**src/rtl/rf_write_sched.sv**
```systemverilog
// Write-port scheduler for the register file: zero-fills NREGS registers after reset, then round-robins NREQ write-back requesters.
// Latency: an accepted request appears on A3/WD3/WE3 right after its accept edge, and the register file captures it on the next edge.
// Backpressure: req_ready is a one-hot grant, held low during zero-fill; a requester holds valid/addr/data until granted, and nothing is buffered here.
module rf_write_sched #(
    parameter int NREQ   = 2,
    parameter int ADDR_W = 5,
    parameter int DATA_W = 32,
    parameter int NREGS  = 32
) (
    input  logic                     clk,
    input  logic                     rst,
    input  logic [NREQ-1:0]          req_valid,
    input  logic [NREQ*ADDR_W-1:0]   req_addr,
    input  logic [NREQ*DATA_W-1:0]   req_data,
    output logic [NREQ-1:0]          req_ready,
    output logic [ADDR_W-1:0]        A3,
    output logic [DATA_W-1:0]        WD3,
    output logic                     WE3,
    output logic                     init_done
);

    localparam int PW = (NREQ > 1) ? $clog2(NREQ) : 1;
    localparam int CW = (NREGS > 1) ? $clog2(NREGS) : 1;

    typedef enum logic {
        INIT = 1'b0,
        RUN  = 1'b1
    } state_t;

    state_t            state;
    logic [CW-1:0]     cnt;
    logic [PW-1:0]     ptr;

    logic [2*NREQ-1:0] dbl;
    logic [NREQ-1:0]   rot;
    logic              found;
    logic [PW-1:0]     off;
    logic [PW:0]       sum;
    logic [PW-1:0]     gidx;
    logic [PW:0]       nsum;
    logic [PW-1:0]     next_ptr;
    logic [NREQ-1:0]   grant;
    logic [ADDR_W-1:0] sel_addr;
    logic [DATA_W-1:0] sel_data;

    // Round-robin pick: rotate valids so ptr sits at bit 0, take the first set bit, then map back to a requester index.
    always_comb begin
        dbl   = {req_valid, req_valid} >> ptr;
        rot   = dbl[NREQ-1:0];
        found = 1'b0;
        off   = '0;
        for (int k = 0; k < NREQ; k++) begin
            if (!found && rot[k]) begin
                found = 1'b1;
                off   = PW'(k);
            end
        end
        sum = {1'b0, off} + {1'b0, ptr};
        if (sum >= (PW+1)'(NREQ)) begin
            sum = sum - (PW+1)'(NREQ);
        end
        gidx = sum[PW-1:0];
        nsum = {1'b0, gidx} + (PW+1)'(1);
        if (nsum >= (PW+1)'(NREQ)) begin
            nsum = nsum - (PW+1)'(NREQ);
        end
        next_ptr = nsum[PW-1:0];
        grant    = '0;
        if (state == RUN && found) begin
            grant[gidx] = 1'b1;
        end
    end

    // Mux the granted requester's address and data onto the write path.
    always_comb begin
        sel_addr = '0;
        sel_data = '0;
        for (int i = 0; i < NREQ; i++) begin
            if (grant[i]) begin
                sel_addr = req_addr[i*ADDR_W +: ADDR_W];
                sel_data = req_data[i*DATA_W +: DATA_W];
            end
        end
    end

    assign req_ready = grant;

    // Zero-fill sweep followed by arbitrated write-back, with registered write-port outputs.
    always_ff @(posedge clk or posedge rst) begin
        if (rst) begin
            state     <= INIT;
            cnt       <= '0;
            ptr       <= '0;
            A3        <= '0;
            WD3       <= '0;
            WE3       <= 1'b0;
            init_done <= 1'b0;
        end else begin
            case (state)
                INIT: begin
                    A3  <= ADDR_W'(cnt);
                    WD3 <= '0;
                    WE3 <= 1'b1;
                    if (cnt == CW'(NREGS - 1)) begin
                        state     <= RUN;
                        init_done <= 1'b1;
                    end else begin
                        cnt <= cnt + CW'(1);
                    end
                end
                RUN: begin
                    if (found) begin
                        // An accepted write to $0 still consumes the grant, but it never asserts the enable.
                        A3  <= sel_addr;
                        WD3 <= sel_data;
                        WE3 <= (sel_addr != '0);
                        ptr <= next_ptr;
                    end else begin
                        WE3 <= 1'b0;
                    end
                end
                default: begin
                    state <= INIT;
                end
            endcase
        end
    end

endmodule

```
**config.mk**
```make
export PLATFORM = ihp-sg13g2
export DESIGN_NAME = rf_write_sched
export DESIGN_NICKNAME = d
export VERILOG_FILES = /design/src/rtl/rf_write_sched.sv
export SDC_FILE = /design/constraint.sdc
export NUM_CORES = 1
export LEC_CHECK = 0
export ABC_CLOCK_PERIOD_IN_PS = 2900
export BUFFER_PORTS_ARGS = -buffer_cell sg13g2_buf_4
export CAP_MARGIN = 5
export CORE_ASPECT_RATIO = 1.2
export CORE_MARGIN = 20
export CORE_UTILIZATION = 30
export CTS_BUF_LIST = sg13g2_buf_16
export DETAILED_ROUTE_END_ITERATION = 16
export PLACE_DENSITY_LB_ADDON = 0.15
export SLEW_MARGIN = 20
export SYNTH_ARGS = -nofsm -noshare
export SYNTH_HDL_FRONTEND = slang
export SYNTH_SLANG_ARGS = --single-unit
```
**constraint.sdc**
```tcl
create_clock -name clk -period 2.9 [get_ports clk]
set_input_delay 0.29 -clock clk [delete_from_list [all_inputs] [get_ports clk]]
set_output_delay 0.29 -clock clk [all_outputs]
set_load 0.01 [all_outputs]
```
==> results by group, run 1 <==
Floorplanning
  – Die area: 24600 um^2
  – Core area: 13200 um^2
  – Tapcells: 0
  – # rows: 33
  – Starting density of the core: 30.9%
  – I/O Pins: 119
  – Die Y-Extent: 168 um
  – Die Span X: 147 um

Timing
  – Measured slew at the worst slew-check pin: 0.239 ns
  – Final setup fails: 0
  – Final Hold Viols: 0
  – Slew HR: 90.5%
  – Clock skew: 0.00147 ns
  – Pins Over Slew Limit: 0
  – Fin crit period: 1.29 ns
  – RSZ-0062 raised after global routing: false
  – Max-fanout violation count: 0
  – Max Fclk: 0.777 GHz
  – Period Utilization, post-route: 44.4%
  – Setup TNS: 0 ns

Power and ir drop
  – Share of power burned in registers: 51.4%
  – Cell Int Power: 1.51 mW
  – Pwr/cell area: 306 nW/um^2
  – Combinational Power Share: 13.3%
  – Clock share of power: 35.3%
  – Pleak: 503 nW
  – Net switching power: 314 uW
  – Sw Ratio: 17.2%
  – Peak supply drop: 7.99 mV

Critical path
  – CP Max Fanout: 8
  – Kind of critical path: in2reg
  – CP arrival: 1.33 ns
  – Cells on worst reg2reg path: 6
  – RR Startpoint: state$_DFF_PP0_
  – Worst EP required: 2.94 ns
  – CP peak stage delay: 0.23 ns
  – Worst setup SP type: input port
  – Critical-path top delay cell: and3_1
  – Reg2Reg Setup Slack: 1.62 ns
  – Critical R2R Capture: WD3[17]$_DFFE_PP0P_
  – Worst setup EP type: flop
  – Worst path cell trace: buf_4 -> buf_1 -> nand2b_2 -> and3_1 -> buf_1 -> buf_1 -> nand2_1 -> nand2_1
  – Critical Path Most Common Cell: buf_1

Drt
  – Routed Metal4 length: 118 um
  – Wl on Metal2: 6020 um
  – Wire length per cell: 28.9 um
  – Remaining DRCs: 0
  – Router iterations before antenna repair: 4
  – Routed via count: 1931
  – Via/cell ratio: 5.42
  – Detailed-route wire length: 10300 um
  – ANT nets after route: 0
  – 1st-iter DRT viols: 80
  – Metal3 wire len: 4160 um

Placed design
  – Post-DP HPWL: 8740 um
  – Placer Congestion: 0.540
  – Input/output buffers: 118

Synthesis
  – Main synth FF type: dfrbpq_1
  – Mapped Nets: 298
  – Post-synthesis mux area share: 0.488%
  – Netlist cell types: 26
  – Sequential fraction of the synthesis area: 55.1%
  – Synth Warn #: 1
  – Syn Inst Count: 220
  – Largest area contributor in the netlist: dfrbpq_1
  – Post-synthesis simple-gate area fraction: 19.2%
  – Largest family of logic cells by synthesized area: simple AND/OR/NAND/NOR gates
  – Xor-xnor portion of the synthesized cell area: 0%
  – Mapped Area: 4090 um^2
  – Yosys top cell area share: 55.1%
  – Commonest cells in the netlist: nand2_1, dfrbpq_1, a22oi_1
  – Most common cell in the netlist: nand2_1
  – Syn_area_per_cell: 18.6 um^2
  – Synth area leaders: dfrbpq_1, nand2_1, a22oi_1
  – Post-synthesis compound-gate area fraction: 14.0%
  – FF+latch count, synth: 46

Min path
  – HP Start: init_done$_DFFE_PP0P_
  – WHS Path Cells: 2
  – Hold Path Class: reg2reg
  – Hold path endpoint: init_done$_DFFE_PP0P_

Cells and area
  – Synth-to-layout area growth: 45.9%
  – Fill count: 813
  – Fin util: 45.1%
  – Layout cell share with drive strength beyond 1: 37.6%
  – Nets@finish: 434
  – Ant. Diodes: 0

Global route
  – Antenna violations before repair: 0
  – Vias in the first global route: 2205
  – First-pass GRT wire length: 15800 um
  – Global Route Usage Sum: 5.89%
  – GRT overflow: 0
  – Largest net degree at the start of global routing: 9

Flow run
  – MaxCap Viol Count: 0

Clock tree
  – TritonCTS clock tree: done
  – Post-CTS Repair Setup Buffers: 0
  – Clock Tree Buf Depth: 2
  – Root Driver: buf_16
  – Htree depth: 3
  – Hold-fix buffers at CTS: 0
  – Clock slew at reported path FFs: 0.02 ns
  – Num CTS Buffers: 9
  – CTS resizes: 0
  – CTS sink count: 46
  – Skew-Pair Late Insertion Delay: 0.16 ns

Status
  – Run status: completed
==> sequential cells by signal (all words and copies together) (netlist names) <==
signal and count:
A3 5, ptr 1, init_done 1, state 1, WD3 32, WE3 1, cnt 5
==> cell type report <==
| type | count | area [um^2] | share of cell area [%] |
|---|---|---|---|
| Inverter | 9 | 49.0 | 0.821 |
| Clock inverter | 2 | 10.9 | 0.182 |
| Clock buffer | 9 | 408 | 6.84 |
| Timing Repair Buffer | 139 | 1870 | 31.3 |
| Multi-Input combinational cell | 151 | 1380 | 23.1 |
| Sequential cell | 46 | 2250 | 37.8 |
==> power groups by stage <==
stage               logic, mW  registers, mW  clock network (mW)
global placement        0.249          0.946                   0
global route            0.268          0.946               0.679
detailed placement      0.248          0.946                   0
finish                  0.242          0.940               0.645
CTS                     0.249          0.941               0.658
floorplan              0.0987          0.953                   0
==> logic make-up after synthesis <==
family	after synthesis
AOI/OAI and AO/OA	53
and+or+nand+nor	97
muxes	1
DFF	46
buffers and inverters	23
==> critical path, delay by kind of cell <==
kind	cells	cell delay (ns)
buffers and inverters	4	0.60
and+or+nand+nor	4	0.44
==> worst max path at each step <==
stage	from	to	slack, ns	cells past startpoint
floorplan	rst	A3[0]$_DFFE_PP0P_	1.60	1
global placement	req_valid[0]	WD3[19]$_DFFE_PP0P_	1.40	8
detailed placement	req_valid[0]	WD3[17]$_DFFE_PP0P_	1.39	8
CTS	req_valid[0]	WD3[17]$_DFFE_PP0P_	1.57	8
global route	req_valid[0]	WD3[19]$_DFFE_PP0P_	1.46	8
finish	req_valid[0]	WD3[17]$_DFFE_PP0P_	1.61	8
==> layout by cell type, fill, tap and decap left out, drive strengths merged, types with 3 or more instances in the layout <==
cell type  count
and3           3
nor2           6
nand2b         3
buf          148
a22oi         34
inv           11
nand2         69
and2           5
o21ai          6
a21o           3
a21oi          7
nand3          4
dfrbpq        46
a221oi         3
==> layer usage <==
metal	vias up	GRT usage [%]	part of all wire, %
Metal1	1070	-	-
Metal4	0	0	1.1
Metal2	848	16.3	58
Metal5	-	0	0
Metal3	13	8.22	40
==> per-stage QoR <==
step / power, mW / instances / hold slack (ns) / cell area, um^2 / setup WS [ns]
after CTS: 1.85 / 356 / 0.270 / 5970 / 1.57
after detailed placement: 1.19 / 345 / 0.289 / 5550 / 1.39
final: 1.83 / 356 / 0.284 / 5970 / 1.61
after floorplan: 1.05 / 220 / 0.279 / 4090 / 1.60
after global routing: 1.89 / 356 / 0.270 / 5970 / 1.46
after global placement: 1.19 / 345 / 0.285 / 5550 / 1.40
Power figures use the tool's default switching activity.
==> inputs of run 2 (changes only) <==
--- a/config.mk
+++ b/config.mk
@@ -5,7 +5,8 @@
 export SDC_FILE = /design/constraint.sdc
 export NUM_CORES = 1
 export LEC_CHECK = 0
-export ABC_CLOCK_PERIOD_IN_PS = 2900
+export ABC_AREA = 1
+export ABC_CLOCK_PERIOD_IN_PS = 1200
 export BUFFER_PORTS_ARGS = -buffer_cell sg13g2_buf_4
 export CAP_MARGIN = 5
 export CORE_ASPECT_RATIO = 1.2
==> constraint.sdc (replaced) <==
create_clock -name clk -period 1.2 [get_ports clk]
set_input_delay 0.12 -clock clk [delete_from_list [all_inputs] [get_ports clk]]
set_output_delay 0.12 -clock clk [all_outputs]
set_load 0.01 [all_outputs]
==> run 2 against run 1 <==
Synthesized cell count unchanged. Clock-buffer cell count unchanged. Sequential power increased by 140%. Combinational power increased to 2.6 times the previous value. Register-to-register slack got worse by 1.5 ns. Largest cell class unchanged. Highest routed layer unchanged.
==> results by group, run 2 <==
Flow run
  – MaxCap Viol Count: 0 (unchanged)

Synthesis
  – Post-synthesis simple-gate area fraction: 10.6% (-8.6 points)
  – Syn_area_per_cell: 17.5 um^2 (-5.8%)
  – Post-synthesis compound-gate area fraction: 18.6% (+4.6 points)
  – Largest family of logic cells by synthesized area: compound AO/OA/AOI/OAI gates
  – Most common cell in the netlist: dfrbpq_1
  – Xor-xnor portion of the synthesized cell area: 0.754% (+0.75 points)
  – FF+latch count, synth: 46 (unchanged)
  – Commonest cells in the netlist: dfrbpq_1, inv_1, o21ai_1
  – Synth area leaders: dfrbpq_1, a22oi_1, o21ai_1
  – Synth Warn #: 1 (unchanged)
  – Largest area contributor in the netlist: dfrbpq_1
  – Mapped Nets: 298 (unchanged)
  – Main synth FF type: dfrbpq_1
  – Mapped Area: 3850 um^2 (-5.8%)
  – Sequential fraction of the synthesis area: 58.5% (+3.4 points)
  – Netlist cell types: 22 (-15%)
  – Syn Inst Count: 220 (unchanged)
  – Post-synthesis mux area share: 0% (-0.49 points)
  – Yosys top cell area share: 58.5% (+3.4 points)

Cells and area
  – Max reg flops: 32 (unchanged)
  – Ant. Diodes: 0 (unchanged)
  – Top Registers: WD3: 32 flops, A3: 5 flops, cnt: 5 flops
  – Layout cell share with drive strength beyond 1: 39.7% (+2.0 points)
  – Most frequent cells in the layout: buf_4, dfrbpq_1, inv_1
  – Fill count: 757 (-6.9%)
  – Leading cell type in the layout, fill and taps excluded: buf_4
  – Synth-to-layout area growth: 57.9%
  – Nets@finish: 446 (+2.8%)
  – Biggest register: WD3

Timing
  – Worst setup margin: 0.119 ns (-1.49 ns)
  – Slew HR: 90.3% (-0.18 points)
  – Hold Slack: 0.166 ns (-0.119 ns)
  – Max Fclk: 0.925 GHz
  – Period Utilization, post-route: 90.1%
  – Clock skew: 0.00255 ns (+0.00108 ns)
  – RSZ-0062 raised after global routing: false
  – Measured slew at the worst slew-check pin: 0.243 ns (+0.00439 ns)
  – Setup TNS: 0 ns (unchanged)
  – Pins Over Slew Limit: 0 (unchanged)
  – Max-fanout violation count: 0 (unchanged)
  – Fin crit period: 1.08 ns
  – Final setup fails: 0 (unchanged)
  – Final Hold Viols: 0 (unchanged)

Critical path
  – Cells on worst reg2reg path: 6 (unchanged)
  – CP arrival: 1.09 ns (-0.24 ns)
  – Worst setup SP type: flop
  – Worst setup EP type: flop
  – Worst EP required: 1.21 ns (-1.73 ns)
  – Critical R2R Capture: WD3[6]$_DFFE_PP0P_
  – Kind of critical path: reg2reg
  – Reg2Reg Setup Slack: 0.12 ns (-1.50 ns)
  – RR Startpoint: state$_DFF_PP0_
  – CP Max Fanout: 8 (unchanged)

Global route
  – GRT Metal4 Usage: 0% (unchanged)
  – Largest net degree at the start of global routing: 9 (unchanged)
  – Vias in the first global route: 2127 (-3.5%)
  – First-pass GRT wire length: 15700 um (-1.2%)
  – Global Route Usage Sum: 6.26% (+0.38 points)
  – Antenna violations before repair: 0 (unchanged)
  – Grt Metal3 use: 9.50% (+1.3 points)
  – GRT overflow: 0 (unchanged)
  – Busiest grt layer: Metal2
  – Grt Metal2 use: 16.3% (-0.017 points)

Min path
  – WHS Path Cells: 3 (+1)
  – Hold path endpoint: WD3[27]$_DFFE_PP0P_
  – Hold Path Class: in2reg
  – HP Start: req_data[59]

Drt
  – Via/cell ratio: 5.39 (-0.61%)
  – Remaining DRCs: 0 (unchanged)
  – Wire length per cell: 29.0 um (+0.29%)
  – Detailed-route wire length: 10700 um (+3.7%)
  – Router iterations before antenna repair: 4 (unchanged)
  – 1st-iter DRT viols: 26 (-68%)
  – ANT nets after route: 0 (unchanged)
  – Routed via count: 1984 (+2.7%)

Placed design
  – Dpl ws: 0.146 ns (-1.25 ns)
  – Post-DP HPWL: 9020 um (+3.2%)
  – Input/output buffers: 118 (unchanged)
  – Placer Congestion: 0.510 (-5.6%)

Floorplanning
  – Die area: 23500 um^2 (-4.3%)
  – Core area: 12500 um^2 (-5.7%)
  – I/O Pins: 119 (unchanged)
  – # rows: 32 (-3.0%)
  – Die Y-Extent: 164 um (-2.2%)
  – Starting density of the core: 30.9% (-0.049 points)
  – Die Span X: 143 um (-2.1%)
  – Tapcells: 0 (unchanged)

Status
  – Run status: completed

Clock tree
  – Clock slew at reported path FFs: 0.02 ns (about the same)
  – Htree depth: 3 (unchanged)
  – Root Driver: buf_16
  – Num CTS Buffers: 9 (unchanged)
  – TritonCTS clock tree: done
  – Clock Tree Buf Depth: 2 (unchanged)
  – Skew-Pair Late Insertion Delay: 0.16 ns (about the same)
  – Hold-fix buffers at CTS: 0 (unchanged)
  – CTS sink count: 46 (unchanged)

Power and ir drop
  – Tot Pwr: 4.45 mW (+140%)
  – Peak supply drop: 6.62 mV (-17%)
  – Pwr/cell area: 732 nW/um^2 (+140%)
  – Pleak: 448 nW (-11%)
[run 2: report_power, final]
part | internal (mW) | switching [mW]
registers | 2.21 | 0.0532
clock network | 1.09 | 0.462
logic | 0.359 | 0.271
total | 3.66 | 0.787
[run 2: worst max path at each step]
| stage | startpoint | endpoint | slack, ns |
|---|---|---|---|
| final | state$_DFF_PP0_ | WD3[6]$_DFFE_PP0P_ | 0.12 |
| after global routing | state$_DFF_PP0_ | req_ready[1] | 0.02 |
| after CTS | state$_DFF_PP0_ | req_ready[0] | 0.06 |
| after detailed placement | state$_DFF_PP0_ | WD3[6]$_DFFE_PP0P_ | 0.15 |
| after global placement | state$_DFF_PP0_ | WD3[3]$_DFFE_PP0P_ | 0.20 |
| after floorplan | rst | A3[0]$_DFFE_PP0P_ | 0.07 |
[run 2: per-layer routing]
| metal | routed length, um | part of all wire (%) |
|---|---|---|
| Metal2 | 5820 | 54 |
| Metal3 | 4750 | 45 |
| Metal4 | 107 | 1.0 |
| Metal5 | 0 | 0 |
[run 2: cell families (layout without fill, tap and decap cells)]
logic type | after synthesis | after routing
AOI/OAI and AO/OA | 72 | 72
and+or+nand+nor | 47 | 47
buffers and inverters | 53 | 201
DFF | 46 | 46
xor gates and xnor gates | 2 | 2
[run 2: final cells by class]
class | count | area, um^2 | share of cell area, %
sequential | 46 | 2250 | 37.1
timing repair buffer | 146 | 2000 | 32.8
multi-input combinational | 121 | 1150 | 19.0
clock buffer | 9 | 408 | 6.71
inverter | 44 | 259 | 4.27
clock inverter | 2 | 10.9 | 0.179
[run 2: timing repair]
item	in CTS	in global routing
setup buffers	0	0
hold endpoints to repair	0	0
endpoints found under the setup margin	0	1
resized for setup	0	1
[run 2: worst max-delay path, cell delays in order (launching register included)]
cell and delay, ns:
dfrbpq_1 0.25, buf_1 0.16, inv_8 0.04, nor3_2 0.12, inv_4 0.06, buf_1 0.15
o21ai_1 0.15
[run 2: through the flow]
step                      util, %  area [um^2]  std cells
final                        48.7         6080        368
after global routing         48.7         6080        368
after CTS                    48.7         6080        368
after detailed placement     45.3         5660        357
after global placement       45.3         5660        357
after floorplan                 -         3850        220
==> inputs of run 3 (changes only) <==
--- a/config.mk
+++ b/config.mk
@@ -12,9 +12,10 @@
 export CORE_ASPECT_RATIO = 1.2
 export CORE_MARGIN = 20
 export CORE_UTILIZATION = 30
-export CTS_BUF_LIST = sg13g2_buf_16
+export CTS_BUF_LIST = sg13g2_buf_8
 export DETAILED_ROUTE_END_ITERATION = 16
 export PLACE_DENSITY_LB_ADDON = 0.15
+export SKIP_LAST_GASP = 1
 export SLEW_MARGIN = 20
 export SYNTH_ARGS = -nofsm -noshare
 export SYNTH_HDL_FRONTEND = slang
==> run 3 against run 2 <==
Maximum frequency rose by 2.7%. Non-clock buffer count stayed put. Cell count did not move. Clock power is 39% lower. Critical endpoint is now req_ready[1].
==> results by group, run 3 (synthesis gave the netlist of run 2 again) <==
Timing
  – Measured slew at the worst slew-check pin: 0.245 ns (+0.00199 ns)
  – Final setup fails: 0 (unchanged)
  – Clock skew: 0.00490 ns (+0.00235 ns)
  – Max-fanout violation count: 0 (unchanged)
  – Max Fclk: 0.950 GHz (+2.7%)
  – RSZ-0062 raised after global routing: false
  – Final Hold Viols: 0 (unchanged)
  – Worst setup margin: 0.147 ns (+0.0283 ns)
  – Setup TNS: 0 ns (unchanged)
  – Pins Over Slew Limit: 0 (unchanged)
  – Slew HR: 90.2% (about the same)
  – Period Utilization, post-route: 87.7% (-2.4 points)
  – Fin crit period: 1.05 ns (-0.0283 ns)

Cells and area
  – Leading cell type in the layout, fill and taps excluded: buf_4
  – Top Registers: WD3: 32 flops, A3: 5 flops, cnt: 5 flops
  – Layout cell share with drive strength beyond 1: 39.9% (+0.27 points)
  – Fin util: 47.2% (-1.6 points)
  – Max reg flops: 32 (unchanged)
  – Biggest register: WD3
  – Finished Layout Cells: 368 (unchanged)
  – Ant. Diodes: 0 (unchanged)
  – Most frequent cells in the layout: buf_4, dfrbpq_1, inv_1
  – Nets@finish: 446 (unchanged)
  – Synth-to-layout area growth: 52.8%

Floorplanning
  – Die area: 23500 um^2 (unchanged)
  – Tapcells: 0 (unchanged)
  – Die Span X: 143 um (unchanged)
  – Starting density of the core: 30.9% (unchanged)
  – # rows: 32 (unchanged)
  – Die Y-Extent: 164 um (unchanged)
  – I/O Pins: 119 (unchanged)
  – Core area: 12500 um^2 (unchanged)

Clock tree
  – CTS sink count: 46 (unchanged)
  – Post-CTS Repair Setup Buffers: 0 (unchanged)
  – TritonCTS clock tree: done
  – Clock Tree Buf Depth: 2 (unchanged)
  – Num CTS Buffers: 9 (unchanged)
  – Htree depth: 3 (unchanged)
  – Clock slew at reported path FFs: 0.03 ns (about the same)
  – Skew-Pair Late Insertion Delay: 0.17 ns (about the same)
  – Hold-fix buffers at CTS: 0 (unchanged)
  – Root Driver: buf_8
  – CTS resizes: 0 (unchanged)

Placed design
  – Dpl ws: 0.146 ns (unchanged)
  – Placed insts: 357 (unchanged)
  – Input/output buffers: 118 (unchanged)
  – Placer Congestion: 0.510 (unchanged)
  – Post-DP HPWL: 9020 um (unchanged)

Drt
  – Detailed-route wire length: 10600 um (-0.41%)
  – 1st-iter DRT viols: 53 (+100%)
  – ANT nets after route: 0 (unchanged)
  – Router iterations before antenna repair: 4 (unchanged)
  – Routed via count: 1963 (-1.1%)
  – Via/cell ratio: 5.33 (-1.1%)
  – Remaining DRCs: 0 (unchanged)
  – Wire length per cell: 28.9 um (-0.41%)

Global route
  – Largest net degree at the start of global routing: 9 (unchanged)
  – Antenna violations before repair: 0 (unchanged)
  – Global Route Usage Sum: 6.29% (+0.022 points)
  – First-pass GRT wire length: 15600 um (-0.19%)
  – Vias in the first global route: 2124 (-0.14%)
  – GRT overflow: 0 (unchanged)

Status
  – Run status: completed

Flow run
  – MaxCap Viol Count: 0 (unchanged)

Critical path
  – Worst EP required: 1.08 ns (-0.13 ns)
  – Worst setup SP type: flop
  – Kind of critical path: reg2out
  – Worst setup EP type: output pin
  – CP arrival: 0.93 ns (-0.16 ns)
  – CP Max Fanout: 8 (unchanged)

Power and ir drop
  – Pleak: 453 nW (+1.1%)
  – Pwr/cell area: 652 nW/um^2 (-11%)
  – Peak supply drop: 5.01 mV (-24%)

Min path
  – Hold Path Class: in2reg
[run 3: metrics by stage]
stage	hold slack (ns)	instance area, um^2	power [mW]
after floorplan	0.247	3850	2.51
after global placement	0.282	5660	2.91
after detailed placement	0.279	5660	2.92
after CTS	0.141	5880	3.87
after global routing	0.148	5890	3.99
final	0.150	5890	3.84
[run 3: cell type report]
class                   instances  area, um^2
clock buffers                   9         212
multi-input cells             121        1150
fillers                       778        6600
flip-flops and latches         46        2260
inverters                      44         259
repair buffers                146        2000
clock inverters                 2        10.9
[run 3: path summary, 6_finish.rpt]
check / start / endpoint / slack (ns) / depth (start not counted)
worst max-delay path: state$_DFF_PP0_ / req_ready[1] / 0.15 / 5
max in group asynchronous: rst / WD3[18]$_DFFE_PP0P_ / 0.55 / 3
worst max register to register: state$_DFF_PP0_ / WD3[6]$_DFFE_PP0P_ / 0.20 / 6
min in group asynchronous: rst / WD3[3]$_DFFE_PP0P_ / 0.33 / 2
worst min-delay path: req_data[59] / WD3[27]$_DFFE_PP0P_ / 0.15 / 3
worst min register to register: init_done$_DFFE_PP0P_ / init_done$_DFFE_PP0P_ / 0.29 / 2
[run 3: metal layers]
metal | wire, um | vias up | track usage (%)
Metal3 | 4730 | 12 | 9.45
Metal5 | 0 | - | 0
Metal2 | 5830 | 870 | 16.5
Metal1 | - | 1081 | -
Metal4 | 68 | 0 | 0
[run 3: where the power goes]
| part | internal (mW) | total (mW) | switching (mW) |
|---|---|---|---|
| clock network | 0.556 | 0.945 | 0.389 |
| logic | 0.359 | 0.630 | 0.271 |
| registers | 2.21 | 2.26 | 0.0527 |
| total | 3.12 | 3.84 | 0.713 |
[run 3: critical path, stage by stage (launching register included)]
cell and delay (ns):
dfrbpq_2 0.23, nand2_2 0.07, a21oi_2 0.07, buf_4 0.13, buf_1 0.13, buf_4 0.12
